`config.mk`:
```
export PLATFORM = asap7
export DESIGN_NAME = param_matched_filter_flat
export DESIGN_NICKNAME = d
export VERILOG_FILES = /design/src/rtl/param_matched_filter_if.sv /design/src/rtl/param_matched_filter.sv /design/src/flat_wrapper.sv
export SDC_FILE = /design/constraint.sdc
export NUM_CORES = 2
export LEC_CHECK = 0
export BUFFER_PORTS_ARGS = -buffer_cell BUFx2_ASAP7_75t_R
export CAP_MARGIN = 20
export CORE_MARGIN = 0.5
export CORE_UTILIZATION = 45
export CORNER = BC
export CTS_BUF_LIST = BUFx4_ASAP7_75t_R BUFx8_ASAP7_75t_R
export CTS_CLUSTER_DIAMETER = 15
export DETAILED_ROUTE_END_ITERATION = 8
export HOLD_SLACK_MARGIN = 3.0
export PLACE_DENSITY = 0.67
export SYNTH_ARGS = -nofsm -noshare
export SYNTH_HDL_FRONTEND = slang
export SYNTH_SLANG_ARGS = --single-unit
```
`constraint.sdc`:
```
# times in ps, capacitances in fF
create_clock -name clk_i -period 1755 [get_ports clk_i]
set_input_delay 87.75 -clock clk_i [delete_from_list [all_inputs] [get_ports clk_i]]
set_output_delay 87.75 -clock clk_i [all_outputs]
set_load 1 [all_outputs]
```
`src/rtl/param_matched_filter_if.sv`:
```
// Sample-word stream bus for param_matched_filter: input word plus filtered word and status.
interface param_matched_filter_if #(
    parameter int NSAMP   = 2,
    parameter int INBITS  = 12,
    parameter int OUTBITS = 16
);
    logic [NSAMP*INBITS-1:0]  dat_i;
    logic                     valid_i;
    logic [NSAMP*OUTBITS-1:0] dat_o;
    logic                     valid_o;
    logic                     primed_o;
    logic                     ovf_o;

    modport master (
        output dat_i, valid_i,
        input  dat_o, valid_o, primed_o, ovf_o
    );

    modport slave (
        input  dat_i, valid_i,
        output dat_o, valid_o, primed_o, ovf_o
    );
endinterface

```
`src/rtl/param_matched_filter.sv`:
```
// Sample-parallel FIR matched filter with constant shift-add taps and a registered adder tree.
// Define PARAM_MATCHED_FILTER_SAT_EN to clamp out-of-range lanes instead of wrapping them.
module param_matched_filter #(
    parameter int                 INBITS  = 12,
    parameter int                 NSAMP   = 2,
    parameter int                 NTAPS   = 12,
    parameter logic [4*NTAPS-1:0] COEFFS  = 48'h110CF0100FFF,
    parameter int                 OUTBITS = 16
) (
    input logic                   clk_i,
    input logic                   rst_i,
    param_matched_filter_if.slave bus
);
    localparam int LV = $clog2(NTAPS);
    localparam int IW = INBITS + 4 + LV;
    localparam int H  = (NTAPS + NSAMP - 2) / NSAMP;
    localparam int WN = (H + 1) * NSAMP;
    localparam int TP = 1 << LV;
    localparam int CW = $clog2(H + 1);
    localparam logic signed [IW-1:0] MAXV = IW'((64'sd1 <<< (OUTBITS - 1)) - 64'sd1);
    localparam logic signed [IW-1:0] MINV = ~MAXV;

    if (OUTBITS > IW) begin : g_err_outbits
        $error("param_matched_filter: OUTBITS exceeds internal width");
    end
    if (NSAMP < 1) begin : g_err_nsamp
        $error("param_matched_filter: NSAMP must be at least 1");
    end
    if (NTAPS < 2) begin : g_err_ntaps
        $error("param_matched_filter: NTAPS must be at least 2");
    end

    logic signed [INBITS-1:0] win [WN];
    logic [CW-1:0]            cnt;
    logic                     primed;
    logic [LV+1:0]            vpipe;
    (* use_dsp = "no" *) logic signed [IW-1:0] tree [LV+1][NSAMP][TP];
    logic [NSAMP-1:0]         ovf_lane;
    logic [OUTBITS-1:0]       res [NSAMP];

    // Constant coefficient as two's-complement bit weights, so each tap folds to shift-adds.
    function automatic logic signed [IW-1:0] cmul(input logic signed [INBITS-1:0] x,
                                                  input logic [3:0] c);
        logic signed [IW-1:0] xe;
        xe   = {{(IW - INBITS){x[INBITS-1]}}, x};
        cmul = '0;
        if (c[0]) cmul = cmul + xe;
        if (c[1]) cmul = cmul + (xe <<< 1);
        if (c[2]) cmul = cmul + (xe <<< 2);
        if (c[3]) cmul = cmul - (xe <<< 3);
    endfunction

    assign primed       = (cnt == CW'(H));
    assign bus.primed_o = primed;

    // Window of the last H accepted words plus the newest one; index 0 is the oldest sample.
    always_ff @(posedge clk_i or posedge rst_i) begin
        if (rst_i) begin
            for (int i = 0; i < WN; i++) win[i] <= '0;
            cnt   <= '0;
            vpipe <= '0;
        end else begin
            if (bus.valid_i) begin
                for (int i = 0; i < WN - NSAMP; i++) win[i] <= win[i + NSAMP];
                for (int j = 0; j < NSAMP; j++) win[WN - NSAMP + j] <= bus.dat_i[j*INBITS +: INBITS];
                if (!primed) cnt <= cnt + CW'(1);
            end
            vpipe <= {vpipe[LV:0], bus.valid_i & primed};
        end
    end

    // Tap products, then one registered pairwise-add level per tree stage; spare slots stay zero.
    always_ff @(posedge clk_i or posedge rst_i) begin
        if (rst_i) begin
            for (int l = 0; l <= LV; l++)
                for (int j = 0; j < NSAMP; j++)
                    for (int i = 0; i < TP; i++) tree[l][j][i] <= '0;
        end else begin
            for (int j = 0; j < NSAMP; j++) begin
                for (int i = 0; i < NTAPS; i++)
                    tree[0][j][i] <= cmul(win[H*NSAMP + j - i], COEFFS[4*i +: 4]);
                for (int i = NTAPS; i < TP; i++) tree[0][j][i] <= '0;
            end
            for (int l = 1; l <= LV; l++)
                for (int j = 0; j < NSAMP; j++) begin
                    for (int i = 0; i < (TP >> l); i++)
                        tree[l][j][i] <= tree[l-1][j][2*i] + tree[l-1][j][2*i+1];
                    for (int i = (TP >> l); i < TP; i++) tree[l][j][i] <= '0;
                end
        end
    end

    always_comb begin
        for (int j = 0; j < NSAMP; j++) begin
            ovf_lane[j] = (tree[LV][j][0] > MAXV) || (tree[LV][j][0] < MINV);
            res[j]      = tree[LV][j][0][OUTBITS-1:0];
`ifdef PARAM_MATCHED_FILTER_SAT_EN
            if (tree[LV][j][0] > MAXV) res[j] = MAXV[OUTBITS-1:0];
            else if (tree[LV][j][0] < MINV) res[j] = MINV[OUTBITS-1:0];
`endif
        end
    end

    // Output register: dat_o only updates on valid results, ovf_o is sticky until reset.
    always_ff @(posedge clk_i or posedge rst_i) begin
        if (rst_i) begin
            bus.dat_o   <= '0;
            bus.valid_o <= 1'b0;
            bus.ovf_o   <= 1'b0;
        end else begin
            bus.valid_o <= vpipe[LV+1];
            if (vpipe[LV+1]) begin
                for (int j = 0; j < NSAMP; j++) bus.dat_o[j*OUTBITS +: OUTBITS] <= res[j];
                if (|ovf_lane) bus.ovf_o <= 1'b1;
            end
        end
    end
endmodule

```
`src/flat_wrapper.sv`:
```
// flat-port wrapper written by rule: the top's interface ports become plain ports
module param_matched_filter_flat 
#(
    parameter int                 INBITS  = 12,
    parameter int                 NSAMP   = 2,
    parameter int                 NTAPS   = 12,
    parameter logic [4*NTAPS-1:0] COEFFS  = 48'h110CF0100FFF,
    parameter int                 OUTBITS = 16
)
  (clk_i, rst_i, bus_dat_i, bus_valid_i, bus_dat_o, bus_valid_o, bus_primed_o, bus_ovf_o);
  param_matched_filter_if #(.NSAMP(NSAMP), .INBITS(INBITS), .OUTBITS(OUTBITS)) bus_i ();
  input logic clk_i;
  input logic rst_i;
  input wire logic [$bits(bus_i.dat_i)-1:0] bus_dat_i;
  input wire logic [$bits(bus_i.valid_i)-1:0] bus_valid_i;
  output wire logic [$bits(bus_i.dat_o)-1:0] bus_dat_o;
  output wire logic [$bits(bus_i.valid_o)-1:0] bus_valid_o;
  output wire logic [$bits(bus_i.primed_o)-1:0] bus_primed_o;
  output wire logic [$bits(bus_i.ovf_o)-1:0] bus_ovf_o;
  assign bus_i.dat_i = bus_dat_i;
  assign bus_i.valid_i = bus_valid_i;
  assign bus_dat_o = bus_i.dat_o;
  assign bus_valid_o = bus_i.valid_o;
  assign bus_primed_o = bus_i.primed_o;
  assign bus_ovf_o = bus_i.ovf_o;
  param_matched_filter #(.INBITS(INBITS), .NSAMP(NSAMP), .NTAPS(NTAPS), .COEFFS(COEFFS), .OUTBITS(OUTBITS)) u_core (.clk_i(clk_i), .rst_i(rst_i), .bus(bus_i));
endmodule
```
`asap7_excerpts/config.mk`:
```
# Some lines of asap7/config.mk
# The design's config.mk overrides what is set with ?=.
export DONT_USE_CELLS          = *x1p*_ASAP7* *xp*_ASAP7*
export DONT_USE_CELLS          += SDF* ICG*
export MIN_ROUTING_LAYER       ?= M2
export MIN_CLK_ROUTING_LAYER   ?= M4
export MAX_ROUTING_LAYER       ?= M7
```
`asap7_excerpts/tech.lef`:
```
# Some lines of asap7/lef/asap7_tech_1x_201209.lef
LAYER M2
  TYPE ROUTING ;
  DIRECTION HORIZONTAL ;
  WIDTH 0.018 ;
  PITCH 0.045 0.036 ;
END M2
LAYER M3
  TYPE ROUTING ;
  DIRECTION VERTICAL ;
  PITCH 0.036 ;
  WIDTH 0.018 ;
END M3
LAYER M4
  TYPE ROUTING ;
  DIRECTION HORIZONTAL ;
  PITCH 0.048 ;
  WIDTH 0.024 ;
END M4
LAYER M5
  TYPE ROUTING ;
  DIRECTION VERTICAL ;
  PITCH 0.048 ;
  WIDTH 0.024 ;
END M5
LAYER M6
  TYPE ROUTING ;
  DIRECTION HORIZONTAL ;
  PITCH 0.064 ;
  WIDTH 0.032 ;
END M6
LAYER M7
  TYPE ROUTING ;
  DIRECTION VERTICAL ;
  PITCH 0.064 ;
  WIDTH 0.032 ;
  TYPE ROUTING ;
  DIRECTION VERTICAL ;
END M7
# Some lines of asap7/lef/asap7sc7p5t_28_R_1x_220121a.lef
SITE asap7sc7p5t
  CLASS CORE ;
  SIZE 0.054 BY 0.270 ;
END asap7sc7p5t
```
`asap7_excerpts/setRC.tcl`:
```
# Some lines of asap7/setRC.tcl
# kohm/um and fF/um, for estimates until the routed wires are extracted.
set_layer_rc -layer M2 -resistance 4.62311E-02 -capacitance 1.84542E-01
set_layer_rc -layer M3 -resistance 3.63251E-02 -capacitance 1.53955E-01
set_layer_rc -layer M4 -resistance 2.03083E-02 -capacitance 1.89434E-01
set_layer_rc -layer M5 -resistance 1.93005E-02 -capacitance 1.71593E-01
set_layer_rc -layer M6 -resistance 1.18619E-02 -capacitance 1.76146E-01
set_layer_rc -layer M7 -resistance 1.25311E-02 -capacitance 1.47030E-01
set_wire_rc -signal -resistance 3.23151E-02 -capacitance 1.73323E-01
set_wire_rc -clock -resistance 5.13971E-02 -capacitance 1.44549E-01
```
`asap7_excerpts/cells.lib`:
```
/* An excerpt, not the whole library; the values are those that the flow read. Cells: for some kinds
   of gate, the type with the most instances after synthesis. Some cells of the worst setup path
   after layout are included. Delay tables are given for some arcs of that path. Where several
   tables fit an arc's edges, the slowest sets its delay; tables that set no delay on this path are
   left out. All files have the units and conditions of the first. Everything else is left out. */
/* asap7/lib/NLDM/asap7sc7p5t_AO_RVT_FF_nldm_211120.lib.gz */
library (asap7sc7p5t_AO_RVT_FF_nldm_211120) {
  delay_model : table_lookup;
  capacitive_load_unit (1,ff);
  leakage_power_unit : "1pW";
  time_unit : "1ps";
  voltage_unit : "1V";
  nom_temperature : 0;
  nom_voltage : 0.77;
  operating_conditions (PVT_0P77V_0C) {
    process : 1;
    temperature : 0;
    voltage : 0.77;
  }
  lu_table_template (delay_template_7x7_x1) {
    variable_1 : input_net_transition;
    variable_2 : total_output_net_capacitance;
  }
  cell (AOI211x1_ASAP7_75t_R) {
    area : 0.17496;
    pin (Y) {
      direction : output;
      function : "(!A1 * !B * !C) + (!A2 * !B * !C)";
      timing () {
        related_pin : "C";
        timing_sense : negative_unate;
        timing_type : combinational;
        when : "(!A1 * A2 * !B)";
        cell_rise (delay_template_7x7_x1) {
          index_1 ("5, 10, 20, 40, 80, 160, 320");
          index_2 ("0.72, 1.44, 2.88, 5.76, 11.52, 23.04, 46.08");
          values ( \
            "8.62876, 11.4695, 17.0138, 27.9258, 49.6678, 93.0917, 179.907", \
            "9.93695, 12.7942, 18.3598, 29.3184, 51.086, 94.5033, 181.261", \
            "12.3936, 15.6823, 21.2399, 32.1531, 53.9814, 97.3036, 184.109", \
            "15.6179, 19.7792, 26.7453, 38.2158, 59.9911, 103.195, 189.749", \
            "19.9691, 25.2991, 34.158, 48.8646, 72.2692, 115.309, 202.041", \
            "26.06, 32.825, 44.1314, 62.9983, 92.4492, 140.221, 226.605", \
            "34.7871, 43.4214, 57.6496, 81.7242, 120.511, 179.88, 275.721" \
          );
        }
      }
    }
    pin (A1) {
      direction : input;
      capacitance : 0.91577;
      rise_capacitance : 0.9071;
      fall_capacitance : 0.91577;
    }
    pin (A2) {
      direction : input;
      capacitance : 0.997;
      rise_capacitance : 0.981187;
      fall_capacitance : 0.997;
    }
    pin (B) {
      direction : input;
      capacitance : 0.975073;
      rise_capacitance : 0.958762;
      fall_capacitance : 0.975073;
    }
    pin (C) {
      direction : input;
      capacitance : 1.05968;
      rise_capacitance : 1.05968;
      fall_capacitance : 1.05803;
    }
  }
}
/* asap7/lib/NLDM/asap7sc7p5t_INVBUF_RVT_FF_nldm_220122.lib.gz */
library (asap7sc7p5t_INVBUF_RVT_FF_nldm_211120) {
  cell (INVx1_ASAP7_75t_R) {
    area : 0.04374;
    leakage_power () {
      value : 32.6162;
    }
    pin (Y) {
      direction : output;
      function : "!A";
    }
    pin (A) {
      direction : input;
      capacitance : 0.683716;
      rise_capacitance : 0.683678;
      fall_capacitance : 0.683716;
    }
  }
}
/* asap7/lib/NLDM/asap7sc7p5t_OA_RVT_FF_nldm_211120.lib.gz */
library (asap7sc7p5t_OA_RVT_FF_nldm_211120) {
  lu_table_template (delay_template_7x7_x1) {
    variable_1 : input_net_transition;
    variable_2 : total_output_net_capacitance;
  }
  cell (OA21x2_ASAP7_75t_R) {
    area : 0.10206;
    leakage_power () {
      value : 118.393;
    }
    pin (Y) {
      direction : output;
      function : "(A1 * B) + (A2 * B)";
    }
    pin (A1) {
      direction : input;
      capacitance : 0.618357;
      rise_capacitance : 0.61012;
      fall_capacitance : 0.618357;
    }
    pin (A2) {
      direction : input;
      capacitance : 0.64849;
      rise_capacitance : 0.64849;
      fall_capacitance : 0.648421;
    }
    pin (B) {
      direction : input;
      capacitance : 0.636321;
      rise_capacitance : 0.636321;
      fall_capacitance : 0.629252;
    }
  }
  cell (OA222x2_ASAP7_75t_R) {
    area : 0.17496;
    pin (Y) {
      direction : output;
      function : "(A1 * B1 * C1) + (A1 * B1 * C2) + (A1 * B2 * C1) + (A1 * B2 * C2) + (A2 * B1 * C1) + (A2 * B1 * C2) + (A2 * B2 * C1) + (A2 * B2 * C2)";
      timing () {
        related_pin : "C1";
        timing_sense : positive_unate;
        timing_type : combinational;
        when : "(!A1 * A2 * !B1 * B2 * !C2)";
        cell_rise (delay_template_7x7_x1) {
          index_1 ("5, 10, 20, 40, 80, 160, 320");
          index_2 ("1.44, 2.88, 5.76, 11.52, 23.04, 46.08, 92.16");
          values ( \
            "25.4271, 28.482, 33.5096, 42.1143, 57.8748, 88.4759, 149.307", \
            "26.1863, 29.2609, 34.2568, 42.8826, 58.6437, 89.2416, 150.079", \
            "27.5045, 30.5784, 35.584, 44.1955, 59.9701, 90.5744, 151.411", \
            "29.7437, 32.8308, 37.8956, 46.499, 62.2892, 92.8659, 153.693", \
            "33.3112, 36.4896, 41.6166, 50.4198, 66.2716, 96.9612, 157.778", \
            "38.3805, 41.6969, 47.0009, 55.8336, 71.8185, 102.563, 163.613", \
            "44.5873, 48.3145, 53.9795, 63.1168, 79.3503, 110.194, 171.193" \
          );
        }
      }
    }
    pin (A1) {
      direction : input;
      capacitance : 0.652848;
      rise_capacitance : 0.652653;
      fall_capacitance : 0.652848;
    }
    pin (A2) {
      direction : input;
      capacitance : 0.609361;
      rise_capacitance : 0.601483;
      fall_capacitance : 0.609361;
    }
    pin (B1) {
      direction : input;
      capacitance : 0.608128;
      rise_capacitance : 0.608128;
      fall_capacitance : 0.601265;
    }
    pin (B2) {
      direction : input;
      capacitance : 0.56258;
      rise_capacitance : 0.561227;
      fall_capacitance : 0.56258;
    }
    pin (C1) {
      direction : input;
      capacitance : 0.611638;
      rise_capacitance : 0.611638;
      fall_capacitance : 0.604465;
    }
    pin (C2) {
      direction : input;
      capacitance : 0.578249;
      rise_capacitance : 0.577228;
      fall_capacitance : 0.578249;
    }
  }
}
/* asap7/lib/NLDM/asap7sc7p5t_SIMPLE_RVT_FF_nldm_211120.lib.gz */
library (asap7sc7p5t_SIMPLE_RVT_FF_nldm_250407) {
  lu_table_template (delay_template_7x7) {
    variable_1 : input_net_transition;
    variable_2 : total_output_net_capacitance;
  }
  cell (FAx1_ASAP7_75t_R) {
    area : 0.20412;
    pin (CON) {
      direction : output;
      function : "(!A * !B) + (!A * !CI) + (!B * !CI)";
      timing () {
        related_pin : "CI";
        timing_sense : negative_unate;
        timing_type : combinational;
        when : "(!A * B)";
        cell_rise (delay_template_7x7) {
          index_1 ("5, 10, 20, 40, 80, 160, 320");
          index_2 ("0.72, 1.44, 2.88, 5.76, 11.52, 23.04, 46.08");
          values ( \
            "13.4748, 17.357, 24.9282, 39.8634, 69.5852, 128.93, 247.564", \
            "14.9002, 18.8075, 26.4331, 41.4159, 71.1427, 130.533, 249.192", \
            "17.9819, 21.8717, 29.5052, 44.5427, 74.3594, 133.754, 252.422", \
            "23.0376, 27.7676, 35.8551, 50.8996, 80.7694, 140.195, 258.893", \
            "29.8491, 36.0523, 46.5197, 63.7903, 93.7402, 153.196, 271.911", \
            "39.5308, 47.439, 60.9668, 83.2717, 119.301, 179.353, 298.026", \
            "53.6574, 63.7387, 81.1901, 110.409, 157.159, 230.078, 350.627" \
          );
        }
      }
    }
    pin (SN) {
      direction : output;
      function : "(A * B * !CI) + (A * !B * CI) + (!A * B * CI) + (!A * !B * !CI)";
    }
    pin (A) {
      direction : input;
      capacitance : 2.04328;
      rise_capacitance : 2.04328;
      fall_capacitance : 2.0414;
    }
    pin (B) {
      direction : input;
      capacitance : 2.24198;
      rise_capacitance : 2.23871;
      fall_capacitance : 2.24198;
    }
    pin (CI) {
      direction : input;
      capacitance : 1.65129;
      rise_capacitance : 1.64904;
      fall_capacitance : 1.65129;
    }
  }
  cell (NAND2x1_ASAP7_75t_R) {
    area : 0.08748;
    cell_leakage_power : 73.0228;
    leakage_power () {
      value : 73.0228;
    }
    pin (Y) {
      direction : output;
      function : "(!A) + (!B)";
    }
    pin (A) {
      direction : input;
      capacitance : 1.07898;
      rise_capacitance : 1.07898;
      fall_capacitance : 1.04531;
    }
    pin (B) {
      direction : input;
      capacitance : 1.08055;
      rise_capacitance : 1.07894;
      fall_capacitance : 1.08055;
    }
  }
  cell (XNOR2x2_ASAP7_75t_R) {
    area : 0.16038;
    cell_leakage_power : 154.365;
    leakage_power () {
      value : 154.365;
    }
    pin (Y) {
      direction : output;
      function : "(A * B) + (!A * !B)";
    }
    pin (A) {
      direction : input;
      capacitance : 1.08224;
      rise_capacitance : 1.07583;
      fall_capacitance : 1.08224;
    }
    pin (B) {
      direction : input;
      capacitance : 1.01434;
      rise_capacitance : 1.01434;
      fall_capacitance : 0.918217;
    }
  }
}
/* asap7/lib/NLDM/asap7sc7p5t_SEQ_RVT_FF_nldm_220123.lib */
library (asap7sc7p5t_SEQ_RVT_FF_nldm_220123) {
  cell (DFFASRHQNx1_ASAP7_75t_R) {
    area : 0.37908;
    leakage_power () {
      value : 190.671;
    }
    pin (QN) {
      direction : output;
      function : "IQN";
    }
    pin (CLK) {
      direction : input;
      capacitance : 0.503152;
      rise_capacitance : 0.503152;
      fall_capacitance : 0.502958;
    }
    pin (D) {
      direction : input;
      capacitance : 0.623429;
      rise_capacitance : 0.623429;
      fall_capacitance : 0.620511;
    }
    pin (RESETN) {
      direction : input;
      capacitance : 0.802909;
      rise_capacitance : 0.802909;
      fall_capacitance : 0.800303;
    }
    pin (SETN) {
      direction : input;
      capacitance : 1.16446;
      rise_capacitance : 1.16211;
      fall_capacitance : 1.16446;
    }
    ff (IQN,IQNN) {
      clear : "!SETN";
      clocked_on : "CLK";
      next_state : "!D";
      preset : "!RESETN";
    }
  }
}
```
# Yosys cells after proc, flatten, opt, wreduce, memory -nomap -nowiden

Index checks and enable logic that the tools add are counted.

Add/subtract/negate cells: 35
$lt $le $gt $ge: 4
Equality and inequality tests: 1
Bitwise gates (word level): 2
Reductions and logical operators: 5

Operators with widths:

| cell                                                                            | number |
|---|---|
| 20-bit adder                                                                    | 10 |
| 20-bit by 15-bit subtractor with 20-bit output                                  | 6 |
| 14-bit by 14-bit adder with 15-bit output                                       | 6 |
| 12-bit by 13-bit adder with 14-bit output                                       | 6 |
| 12-bit by 20-bit adder with 20-bit output                                       | 2 |
| 20-bit by 16-bit > comparator with 1-bit output (second input constant)         | 2 |
| 20-bit by 16-bit less-than comparator with 1-bit output (second input constant) | 2 |
| 14-bit by 15-bit subtractor with 16-bit output                                  | 2 |
| 12-bit by 12-bit adder with 13-bit output                                       | 2 |
| 2-bit AND reduction                                                             | 2 |
| 3-bit by 1-bit adder with 3-bit output (second input constant)                  | 1 |
| 3-bit equality test (second input constant)                                     | 1 |
| 1-bit logical OR                                                                | 2 |
| 2-bit OR reduction                                                              | 1 |
| 1-bit bitwise AND                                                               | 1 |
| 1-bit NOT                                                                       | 1 |

Register bits after elaboration: 883
Input bits: 27

# Depth between registers and ports, before layout

Depth in word-level cells: 4
Gate-level depth with buffers: 19

# Least setup slack after synthesis

OpenSTA, ideal clock, no wires.

Path type: flip-flop to flip-flop
Start: register u_core.win[39] (netlist bit)
End: register u_core.tree[3158] (netlist bit)
Library setup time: 14.9 ps
Arrival time: 459.3 ps
Required time: 1740.1 ps
Setup slack: 1280.8 ps
Cell stages (with the launch flop): 19
Period minus slack after synthesis: 474.2 ps
Path through: DFFASRHQNx1 > BUFx2 > INVx1 > FAx1 > INVx1 > FAx1 > INVx1 > FAx1 > INVx1 > FAx1 > INVx1 > FAx1 > INVx1 > MAJx2 > AOI211x1 > AO221x1 > AO31x2 > OA21x2 > OA222x2

Longest elaborated chain between the ends: 3

RTL lines:

| element                                            | line                       | text |
|---|---|---|
| from (decl)                                        | param_matched_filter.sv:33 | `logic signed [INBITS-1:0] win [WN];` |
| 12-bit by 13-bit adder with 14-bit output          | param_matched_filter.sv:48 | `if (c[1]) cmul = cmul + (xe <<< 1);` |
| 14-bit by 14-bit adder with 15-bit output          | param_matched_filter.sv:49 | `if (c[2]) cmul = cmul + (xe <<< 2);` |
| 20-bit by 15-bit subtractor with 20-bit output (*) | param_matched_filter.sv:50 | `if (c[3]) cmul = cmul - (xe <<< 3);` |
| to (signal, indexed assignment)                    | param_matched_filter.sv:81 | `tree[0][j][i] <= cmul(win[H*NSAMP + j - i], COEFFS[4*i +: 4]);` |
| to (signal, indexed assignment)                    | param_matched_filter.sv:87 | `tree[l][j][i] <= tree[l-1][j][2*i] + tree[l-1][j][2*i+1];` |
| to (decl)                                          | param_matched_filter.sv:37 | `(* use_dsp = "no" *) logic signed [IW-1:0] tree [LV+1][NSAMP][TP];` |

Every way passes the cells marked *; elsewhere a longest branch is shown, timed or not.
A chain may end at the register's enable or synchronous reset.

# Worst setup path after layout

Same ends and word-level chain as after synthesis.

# Cells and area after synthesis, for the excerpt's cell types

Instances and area:

| cell                          | number | area of all instances (um2) |
|---|---|---|
| DFFASRHQNx1                   | 731    | 277.107 |
| INVx1                         | 544    | 23.795 |
| XNOR2x2                       | 314    | 50.359 |
| NAND2x1                       | 257    | 22.482 |
| OA21x2                        | 254    | 25.923 |
| FAx1                          | 120    | 24.494 |
| AOI211x1                      | 12     | 2.100 |
| OA222x2                       | 8      | 1.400 |
| types not in the excerpt (40) | 1290   | 151.151 |
| total                         | 3530   | 578.811 |

# Worst setup path after layout, arc by arc

Extracted parasitics: loads include the wires, and delays are computed at the effective capacitance, not at the whole load.

Path type: flip-flop to flip-flop
Launch clock arrival: 75.1 ps

Arc by arc:

| cell        | timing arc | edge in and out | wire delay to the input (ps) | slew at the input (ps) | fanout | load (fF) | cell delay (ps) |
|---|---|---|---|---|---|---|---|
| DFFASRHQNx1 | CLK -> QN  | rise -> fall    | 0.0                          | 11.8                   | 8      | 8.81      | 66.2 |
| INVx1       | A -> Y     | fall -> rise    | 1.0                          | 57.9                   | 4      | 6.49      | 37.2 |
| FAx1        | B -> SN    | rise -> fall    | 0.7                          | 51.0                   | 5      | 5.25      | 95.4 |
| INVx1       | A -> Y     | fall -> rise    | 0.3                          | 106.4                  | 1      | 2.42      | 29.3 |
| FAx1        | B -> CON   | rise -> fall    | 0.2                          | 36.9                   | 2      | 1.96      | 26.2 |
| FAx1        | CON -> SN  | fall -> rise    | 0.0                          | 32.3                   | 1      | 1.09      | 17.2 |
| INVx1       | A -> Y     | rise -> fall    | 0.1                          | 32.4                   | 1      | 1.68      | 12.7 |
| FAx1        | CI -> CON  | fall -> rise    | 0.1                          | 16.0                   | 1      | 0.74      | 16.9 |
| INVx1       | A -> Y     | rise -> fall    | 0.0                          | 36.9                   | 1      | 1.76      | 13.7 |
| FAx1        | CI -> CON  | fall -> rise    | 0.1                          | 17.4                   | 1      | 0.75      | 17.4 |
| INVx1       | A -> Y     | rise -> fall    | 0.0                          | 35.0                   | 2      | 3.16      | 18.3 |
| FAx1        | CI -> CON  | fall -> rise    | 0.2                          | 23.7                   | 2      | 1.87      | 25.2 |
| INVx1       | A -> Y     | rise -> fall    | 0.1                          | 42.7                   | 1      | 1.34      | 12.7 |
| MAJx2       | B -> Y     | fall -> fall    | 0.1                          | 15.9                   | 1      | 1.14      | 23.2 |
| AOI211x1    | C -> Y     | fall -> rise    | 0.1                          | 8.7                    | 2      | 1.40      | 12.3 |
| AO221x1     | C -> Y     | rise -> rise    | 0.1                          | 21.0                   | 1      | 1.25      | 19.7 |
| AO31x2      | A2 -> Y    | rise -> rise    | 0.1                          | 13.7                   | 3      | 2.60      | 19.4 |
| OA21x2      | A2 -> Y    | rise -> rise    | 0.3                          | 13.3                   | 1      | 0.68      | 16.2 |
| OA222x2     | C1 -> Y    | rise -> rise    | 0.0                          | 6.8                    | 1      | 0.67      | 24.1 |

Arrival time: 581.9 ps
Required time: 1813.1 ps
Setup slack: 1231.2 ps

==> key figures <==
Run status
  – Status: finished, violations left
  – Failing checks: max-slew violations

Min path
  – Worst min-delay path startpoint: bus_dat_i[6]
  – WHS Endpoint: u_core.win[18]$_DFFE_PP0P_
  – Hold Path Class: input pin to register
  – Hold Path Cell Cnt: 2

Synthesis
  – Main combinational cell family by area after synthesis: XOR/XNOR gates
  – Simple-gate portion of the synthesized area: 0.112
  – Synth area leaders: DFFASRHQNx1, XNOR2x2, XOR2x2, OA21x2, MAJx2
  – Synth warn: 1
  – Dominant synthesized flop cell: DFFASRHQNx1
  – Synth area leader: DFFASRHQNx1
  – Asr flop ratio synth: 1.00
  – Synth Register Bits: 731
  – Xor/xnor share of the synthesized area: 0.139
  – Yosys cell types: 48
  – Synth Instances: 3530
  – Fraction of the mapped netlist area in adder cells: 0.0856
  – Compound-Gate Fraction of Synth Area: 0.127
  – Syn_area_per_cell: 0.164 µm²
  – Synth top area share: 0.479
  – Seq/Total Area, Yosys: 0.479
  – Cell Area, Synth: 579 µm²

Clock network
  – CTS resizes: 0
  – Clock Latency Late Sink: 76 ps
  – Clock slew at reported path FFs: 12 ps
  – Root buffer cell: BUFx8
  – Clock sink count: 731
  – CTS Buf Count: 84
  – Hold Buf Count CTS: 0
  – CTS tree: built
  – H-tree Lvls: 3
  – Bufs on Longest Clock Path: 3
  – Post-CTS Setup Bufs: 0

Critical path
  – CP arrival: 582 ps
  – Startpoint types: register
  – CP max-delay cell: FAx1
  – R2R Path Start: u_core.win[39]$_DFFE_PP0P_
  – Critical Path Fanout Max: 8
  – FF-to-FF setup slack: 1231 ps
  – CP Class: register to register
  – Worst path cell trace: INVx1, FAx1, INVx1, FAx1, INVx1, FAx1, INVx1, FAx1, INVx1, FAx1, INVx1, MAJx2, AOI211x1, AO221x1, AO31x2, OA21x2, OA222x2
  – Delay-heaviest family, CP: adder cells
  – RR Endpoint: u_core.tree[3158]$_DFF_PP0_
  – Setup crit end kind: register
  – Most used cell, CP: INVx1
  – Reg2Reg Depth: 17
  – Worst path max stage delay: 95 ps
  – CP Buf/Inv Count: 6
  – Data required, critical path: 1813 ps

Placement
  – Dpl ws: 1239 ps
  – Dpl hpwl: 6.74 mm
  – Placer Congestion: 0.554
  – Buffers on Ports: 61
  – Placed Instances: 4541

Final layout
  – Antenna Cells: 0
  – Share of layout cells above drive strength 1: 0.352
  – Fill count: 6185
  – Final net count: 4443
  – Finished Layout Cells: 4695
  – Area grow syn2layout: 10.5%

Drt
  – Vias per cell: 6.64
  – Drt pass-1 iters: 4
  – DRC: 0
  – Antenna viol nets, final: 0
  – Wirelength per Cell: 1.88 µm
  – DR vias: 31200
  – First DRT Iteration DRCs: 859
  – Routed WL: 8.83 mm

Timing
  – Setup WS post-layout: 1231 ps
  – Max Slew Vio Count: 5
  – WHS: 26.4 ps
  – Worst relative slew slack: -0.00360
  – Setup repair after global routing missed its margin: no
  – Setup Skew: 6.12 ps
  – Final period util: 0.298
  – Maximum clock rate: 1.91 GHz
  – Final setup violation count: 0
  – Measured slew at the worst slew-check pin: 321 ps
  – Hold Violations, Final: 0
  – Min Tclk post-route: 524 ps
  – TNS Setup: 0 ps

Pwr
  – Max IR drop VDD: 0.00150 V
  – Pwr Total: 3.72 mW
  – Sw Ratio: 0.337
  – PwrDens: 5810 nW/µm²
  – Leak: 342 nW
  – Net Switching: 1.25 mW
  – Pint: 2.46 mW
  – Clock network power share: 0.144
  – Sequential Power Share: 0.323
  – Logic pwr share: 0.532

Floorplanning
  – Area of the core: 1280 µm²
  – I/O pin total: 62
  – Cell Rows: 132
  – Die Height: 36.9 µm
  – Effective utilization at floorplan: 0.454
  – Die W: 36.9 µm
  – Die footprint: 1360 µm²

Run
  – # Max-Cap Violations: 0

Global route
  – Number of global-route vias before repair: 28600
  – GR Util All Layers: 0.0800
  – Largest net degree at the start of global routing: 125
  – Overflow after GRT: 0
  – First-pass GRT wire length: 14.3 mm
==> cell type report <==
class	instances	area, µm²	area share
tie cells	731	32.0	0.0500
clock buffers	132	21.0	0.0328
repair buffers	75	5.89	0.00921
multi-input cells	2127	268	0.419
clock inverters	22	1.95	0.00305
inverters	546	24.0	0.0375
well taps	331	9.65	0.0151
flip-flops and latches	731	277	0.433
==> worst max path at each step <==
stage,startpoint,endpoint,slack (ps),cells after the start
2_1_floorplan,rst_i,u_core.bus.dat_o[0]$_DFFE_PP0P_,255,1
3_3_place_gp,u_core.win[39]$_DFFE_PP0P_,u_core.tree[3158]$_DFF_PP0_,1244,17
3_5_place_dp,u_core.win[39]$_DFFE_PP0P_,u_core.tree[3158]$_DFF_PP0_,1239,17
4_1_cts,u_core.win[39]$_DFFE_PP0P_,u_core.tree[3158]$_DFF_PP0_,1233,17
5_1_grt,u_core.win[39]$_DFFE_PP0P_,u_core.tree[3158]$_DFF_PP0_,1211,17
6_report,u_core.win[39]$_DFFE_PP0P_,u_core.tree[3158]$_DFF_PP0_,1231,17
==> cell usage in the layout, fill, tap and decap left out, drive strengths merged, types with 50 or more instances in the layout <==
cell         n
OR3         68
FA         120
NOR2        50
XOR2       179
OR2        103
INV        567
XNOR2      321
OA21       254
MAJ        191
AO21        87
DFFASRHQN  731
AND3        58
BUF        207
AND2       110
NAND2      257
TIEHI      731
==> per-stage QoR <==
step            util  instance area [µm²]
2_1_floorplan      -                  611
3_3_place_gp   0.483                  617
3_5_place_dp   0.483                  617
4_1_cts        0.501                  640
5_1_grt        0.501                  640
6_report       0.501                  640
==> layer usage <==
layer,track usage,part of all wire,wire length [µm],vias up
M1,-,-,-,11900
M2,0.186,0.38,3370,18300
M3,0.174,0.54,4790,920
M4,0.0145,0.058,514,130
M5,0.0155,0.018,156,0
M6,0,0,0,0
M7,0,0,0,-
==> cell usage after synthesis, types with 25 or more instances <==
cell type,instances
OA22x2,36
XOR2x2,179
INVx1,544
OR2x2,102
NAND2x1,257
NOR2x1,50
BUFx2,115
OAI21x1,30
FAx1,120
XNOR2x2,314
MAJx2,191
AND2x2,110
OR3x1,68
OA21x2,254
AO22x1,25
AND3x1,57
OA211x2,46
DFFASRHQNx1,731
AO21x1,87
==> registers in the layout, summed over array words and instances (netlist names) <==
register	count
u_core.cnt	3
u_core.tree	532
u_core.bus.valid_o	1
u_core.bus.ovf_o	1
u_core.bus.dat_o	32
u_core.vpipe	6
u_core.win	156
==> cells by family (layout without fill, tap and decap cells) <==
| logic type | count (synthesis) | count (layout) |
|---|---|---|
| fa+ha+maj | 311 | 311 |
| simple gates | 716 | 716 |
| buf+inv | 671 | 775 |
| compound gates | 600 | 600 |
| other cells | 1 | 731 |
| xor+xnor | 500 | 500 |
| flops | 731 | 731 |
==> power by group through the flow <==
stage | logic [mW] | clock network [mW] | registers, mW
after global routing | 2.06 | 0.566 | 1.22
final | 1.98 | 0.536 | 1.20
after global placement | 1.97 | 0 | 1.21
after detailed placement | 1.99 | 0 | 1.22
after floorplan | 1.87 | 0 | 1.20
after CTS | 1.99 | 0.544 | 1.20
(Power assumes the default switching activity.)
